## src/rtl/pipe_hazard_ctrl.sv

```systemverilog
// Stall/flush sequencer for the 5-stage LC-3b pipeline. Outputs are combinational (zero-cycle latency).
// Perf counters are built only when PIPE_CTRL_PERF_EN is defined.
module pipe_hazard_ctrl #(
  parameter int CNT_W = 16
) (
  input  logic             clk,
  input  logic             reset,
  input  logic             imem_stall,
  input  logic             dmem_stall,
  input  logic             load_use,
  input  logic             br_taken,
  input  logic [15:0]      br_target,
  output logic             stall_pc,
  output logic             stall_if_id,
  output logic             stall_id_exe,
  output logic             stall_exe_mem,
  output logic             stall_mem_wb,
  output logic             flush_if_id,
  output logic             flush_id_exe,
  output logic             flush_exe_mem,
  output logic             flush_mem_wb,
  output logic             pc_redirect,
  output logic [15:0]      pc_target,
  output logic [CNT_W-1:0] stall_cycles,
  output logic [CNT_W-1:0] squash_count
);

  typedef enum logic [1:0] {RUN, DWAIT, IDRAIN} state_t;

  state_t      state_q, state_d;
  logic        br_pend_q, br_pend_d;
  logic [15:0] tgt_q, tgt_d;
  logic        br_eff;
  logic [15:0] eff_tgt;

  always_comb begin
    state_d       = state_q;
    br_pend_d     = br_pend_q;
    tgt_d         = tgt_q;
    stall_pc      = 1'b0;
    stall_if_id   = 1'b0;
    stall_id_exe  = 1'b0;
    stall_exe_mem = 1'b0;
    stall_mem_wb  = 1'b0;
    flush_if_id   = 1'b0;
    flush_id_exe  = 1'b0;
    flush_exe_mem = 1'b0;
    flush_mem_wb  = 1'b0;
    pc_redirect   = 1'b0;
    pc_target     = br_target;
    // br_pend_q is only ever set while in DWAIT, so this is br_taken alone in RUN
    br_eff        = br_taken | br_pend_q;
    eff_tgt       = (br_pend_q && !br_taken) ? tgt_q : br_target;

    if (reset) begin
      state_d   = RUN;
      br_pend_d = 1'b0;
      tgt_d     = '0;
      pc_target = '0;
    end else begin
      case (state_q)
        IDRAIN: begin
          flush_if_id = 1'b1;
          if (imem_stall) begin
            stall_pc = 1'b1;
          end else begin
            pc_redirect = 1'b1;
            pc_target   = tgt_q;
            state_d     = RUN;
          end
        end
        default: begin
          if (dmem_stall) begin
            stall_pc      = 1'b1;
            stall_if_id   = 1'b1;
            stall_id_exe  = 1'b1;
            stall_exe_mem = 1'b1;
            flush_mem_wb  = 1'b1;
            state_d       = DWAIT;
            if (br_taken) begin
              br_pend_d = 1'b1;
              tgt_d     = br_target;
            end
          end else begin
            br_pend_d = 1'b0;
            state_d   = RUN;
            if (br_eff) begin
              flush_if_id   = 1'b1;
              flush_id_exe  = 1'b1;
              flush_exe_mem = 1'b1;
              if (imem_stall) begin
                // fetch in flight: park the target until the wrong-path word lands
                stall_pc = 1'b1;
                tgt_d    = eff_tgt;
                state_d  = IDRAIN;
              end else begin
                pc_redirect = 1'b1;
                pc_target   = eff_tgt;
              end
            end else if (load_use) begin
              stall_pc     = 1'b1;
              stall_if_id  = 1'b1;
              flush_id_exe = 1'b1;
            end else if (imem_stall) begin
              stall_pc    = 1'b1;
              flush_if_id = 1'b1;
            end
          end
        end
      endcase
    end
  end

  always_ff @(posedge clk) begin
    if (reset) begin
      state_q   <= RUN;
      br_pend_q <= 1'b0;
      tgt_q     <= '0;
    end else begin
      state_q   <= state_d;
      br_pend_q <= br_pend_d;
      tgt_q     <= tgt_d;
    end
  end

`ifdef PIPE_CTRL_PERF_EN
  logic [CNT_W-1:0] stall_cnt_q, squash_cnt_q;

  always_ff @(posedge clk) begin
    if (reset) begin
      stall_cnt_q  <= '0;
      squash_cnt_q <= '0;
    end else begin
      if (stall_pc)    stall_cnt_q  <= stall_cnt_q + CNT_W'(1);
      if (pc_redirect) squash_cnt_q <= squash_cnt_q + CNT_W'(1);
    end
  end

  assign stall_cycles = stall_cnt_q;
  assign squash_count = squash_cnt_q;
`else
  assign stall_cycles = '0;
  assign squash_count = '0;
`endif

endmodule

```

## config.mk

```make
export PLATFORM = asap7
export DESIGN_NAME = pipe_hazard_ctrl
export DESIGN_NICKNAME = d
export VERILOG_FILES = /design/src/rtl/pipe_hazard_ctrl.sv
export SDC_FILE = /design/constraint.sdc
export NUM_CORES = 1
export LEC_CHECK = 0
export ABC_AREA = 0
export BUFFER_PORTS_ARGS = -buffer_cell BUFx2_ASAP7_75t_R
export CORE_ASPECT_RATIO = 1.1
export CORE_MARGIN = 1
export CORE_UTILIZATION = 30
export CORNER = TC
export DETAILED_ROUTE_END_ITERATION = 10
export HOLD_SLACK_MARGIN = 5.0
export MAX_ROUTING_LAYER = M5
export PLACE_DENSITY = 0.64
export SETUP_SLACK_MARGIN = 30.0
export SYNTH_ARGS = -nofsm -noshare
export SYNTH_HDL_FRONTEND = slang
export SYNTH_SLANG_ARGS = --single-unit
```

## constraint.sdc

```tcl
# times in ps, capacitances in fF
create_clock -name clk -period 300 [get_ports clk]
set_input_delay 15 -clock clk [delete_from_list [all_inputs] [get_ports clk]]
set_output_delay 15 -clock clk [all_outputs]
set_load 3 [all_outputs]
```

==> results.toml <==
[synth]
synth.avg_cell_area_um2 = 0.111
synth_simple_gate_area_share_pct = 22.0
synth_cell_types = 21
synth_xor_area_share_pct = 0
synthTopCellsByArea = "DFFHQNx1 24%, BUFx2 15%, NAND2x1 8.9%, OA211x2 8.4%, NOR2x1 7.8%"
yosysTopAreaCell = "DFFHQNx1"
synthAdderAreaFrac_pct = 0
synth_comb_area_leader = "compound AO/OA/AOI/OAI gates"
yosysSeqAreaShare_pct = 23.6
synth-compound-area-share_pct = 36.5
netlist_area_um2 = 23.5
synth_warnings = 1
syn_inst = 211
synth_seq_cells = 19
synth_top_cell_area_share_pct = 23.6

[layout]
drive_gt1_share_pct = 41.7
final_common_cell = "BUFx2"
layout_common_cells = "63 x BUFx2, 33 x TIELOx1, 23 x NAND2x1"
final_cells = 334
n_antenna_cell = 0
final_nets = 289
utilization_pct = 37.7
area_delta_synth_final_pct = 23.4

[cts]
cts_num_sinks = 19
cts_htree_levels = 1
cts_root_buffer = "BUFx2"
clock_latency_ps = 46
cts_inserted_buffers = 3
cts_tree = "built"
clkSlewWorstSetupHoldPaths_ps = 33
cts_buffer_depth = 2

[drt]
wl_um = 498
wl_per_cell_um = 1.49
dr.first_iter.drc_count = 25
drt-vias-per-instance = 5.72
drt-m2-wl_um = 195
drtAntennaViolNets = 0
dr.pass1.iters = 2
dr_wl_m3_um = 229
post-route-drc-count = 0
route.m4.wl_um = 38
num_vias = 1910

[worst_setup_path]
arrival_ps = 271
crit_path_max_fanout = 6
required_ps = 285
cp-end-kind = "output pin"
start_kind = "flop"
path_class = "flop to output pin"

[timing]
fmax_mhz = 3500
hold_viol = 0
clock_skew_ps = 3.83
worstMarginPinSlew_ps = 74.2
rsz0062_at_grt = "true"
slew_viol_final = 0
whs_ps = 9.41
max_slew_margin_pct = 76.8
finalSetupViolCount = 0
min_period_ps = 286
finalCritPeriodShare_pct = 95.2
tns_ps = 0

[job]
cap_violations = 0

[global_route]
grt_remaining_overflow = 0
track_usage_pct = 6.81
grt_pass1_wl_um = 806
grt_pass1_vias = 1844
grt_max_degree = 36

[die]
ios = 80
die_area_um2 = 118
initial_utilization_pct = 30.6
die_h_um = 11.3
core_um2 = 76.8
dieWidth_um = 10.4
rows = 34

[pwr]
power.density_mw_per_mm2 = 7030
peakVddDrop_mv = 2.16
power_w = 0.000204
p_leak_nw = 21.5

[worst_hold_path]
hold_path_class = "primary input to flop"

[place]
hpwl_um = 386
dpl.cell_count = 312
gp_congestion = 0.527
placement.io_buffers = 46

[outcome]
status = "finished clean"
## per-layer routing
layer / track usage, % / part of all wire, % / vias to the layer above
M6: - / 0 / 0
M2: 11.2 / 39 / 965
M5: 2.25 / 6.8 / 0
M7: - / 0 / -
M4: 2.19 / 7.6 / 45
M3: 9.99 / 46 / 121
M1: - / - / 779
## stage by stage
stage | worst slack [ps] | area (µm²)
finish | 14.4 | 29.0
global route | 1.78 | 29.0
CTS | 11.4 | 28.7
detailed placement | 63.5 | 27.0
global placement | 65.2 | 27.0
floorplan | 60.6 | 24.9
## cells by family after synthesis
logic type / count (synthesis)
buf+inv: 58
compound gates: 74
flops: 19
simple gates: 59
other cells: 1
## final timing paths
check | cells past startpoint | startpoint | to | slack (ps)
worst min register to register | 2 | tgt_q[11] | tgt_q[11] | 88
worst min-delay path | 3 | dmem_stall | state_q[0] | 9
worst max register to register | 5 | state_q[0] | tgt_q[14] | 63
worst max-delay path | 5 | br_pend_q | pc_target[7] | 14
## power by group
group | internal [W] | total [W] | switching (W)
Sequential | 0.0000814 | 0.0000878 | 0.00000639
Clock | 0.0000136 | 0.0000365 | 0.0000229
Combinational | 0.0000360 | 0.0000792 | 0.0000432
Total | 0.000131 | 0.000204 | 0.0000725
## timing repair
action	CTS	global route
setup buffers	0	2
endpoints found under the hold margin	16	0
resized for setup	10	2
hold buffers	16	0
pin swaps	0	1
endpoints found under the setup margin	17	20
## sequential cells by signal (all words and copies together), names as in the netlist
register,cells
br_pend_q,1
state_q,2
tgt_q,16
## cell usage after synthesis (all sizes together)
| cell | number |
|---|---|
| OAI21 | 4 |
| DFFHQN | 19 |
| BUF | 51 |
| AOI21 | 2 |
| OA211 | 17 |
| INV | 7 |
| NAND2 | 24 |
| OR4 | 1 |
| TIELO | 1 |
| AO32 | 1 |
| AO221 | 2 |
| AO21 | 20 |
| AND3 | 7 |
| NOR2 | 21 |
| AND2 | 4 |
| AOI221 | 6 |
| OA21 | 13 |
| OR3 | 2 |
| AO22 | 9 |
## worst max-delay path, cell delays in order, from the launching register on
cell,delay (ps)
DFFHQNx1,58
OR4x1,52
AOI21x1,40
AOI221x1,26
OA21x2,24
BUFx2,24
## cell type report
type	count	area [µm²]
Sequential cell	19	5.55
Timing Repair Buffer	70	5.50
Inverter	7	0.321
Tie cell	33	1.44
Fill cell	414	47.9
Tap cell	68	1.98
Clock buffer	4	0.292
Multi-Input combinational cell	133	13.9
No activity file was read; power rests on OpenSTA's default activity.
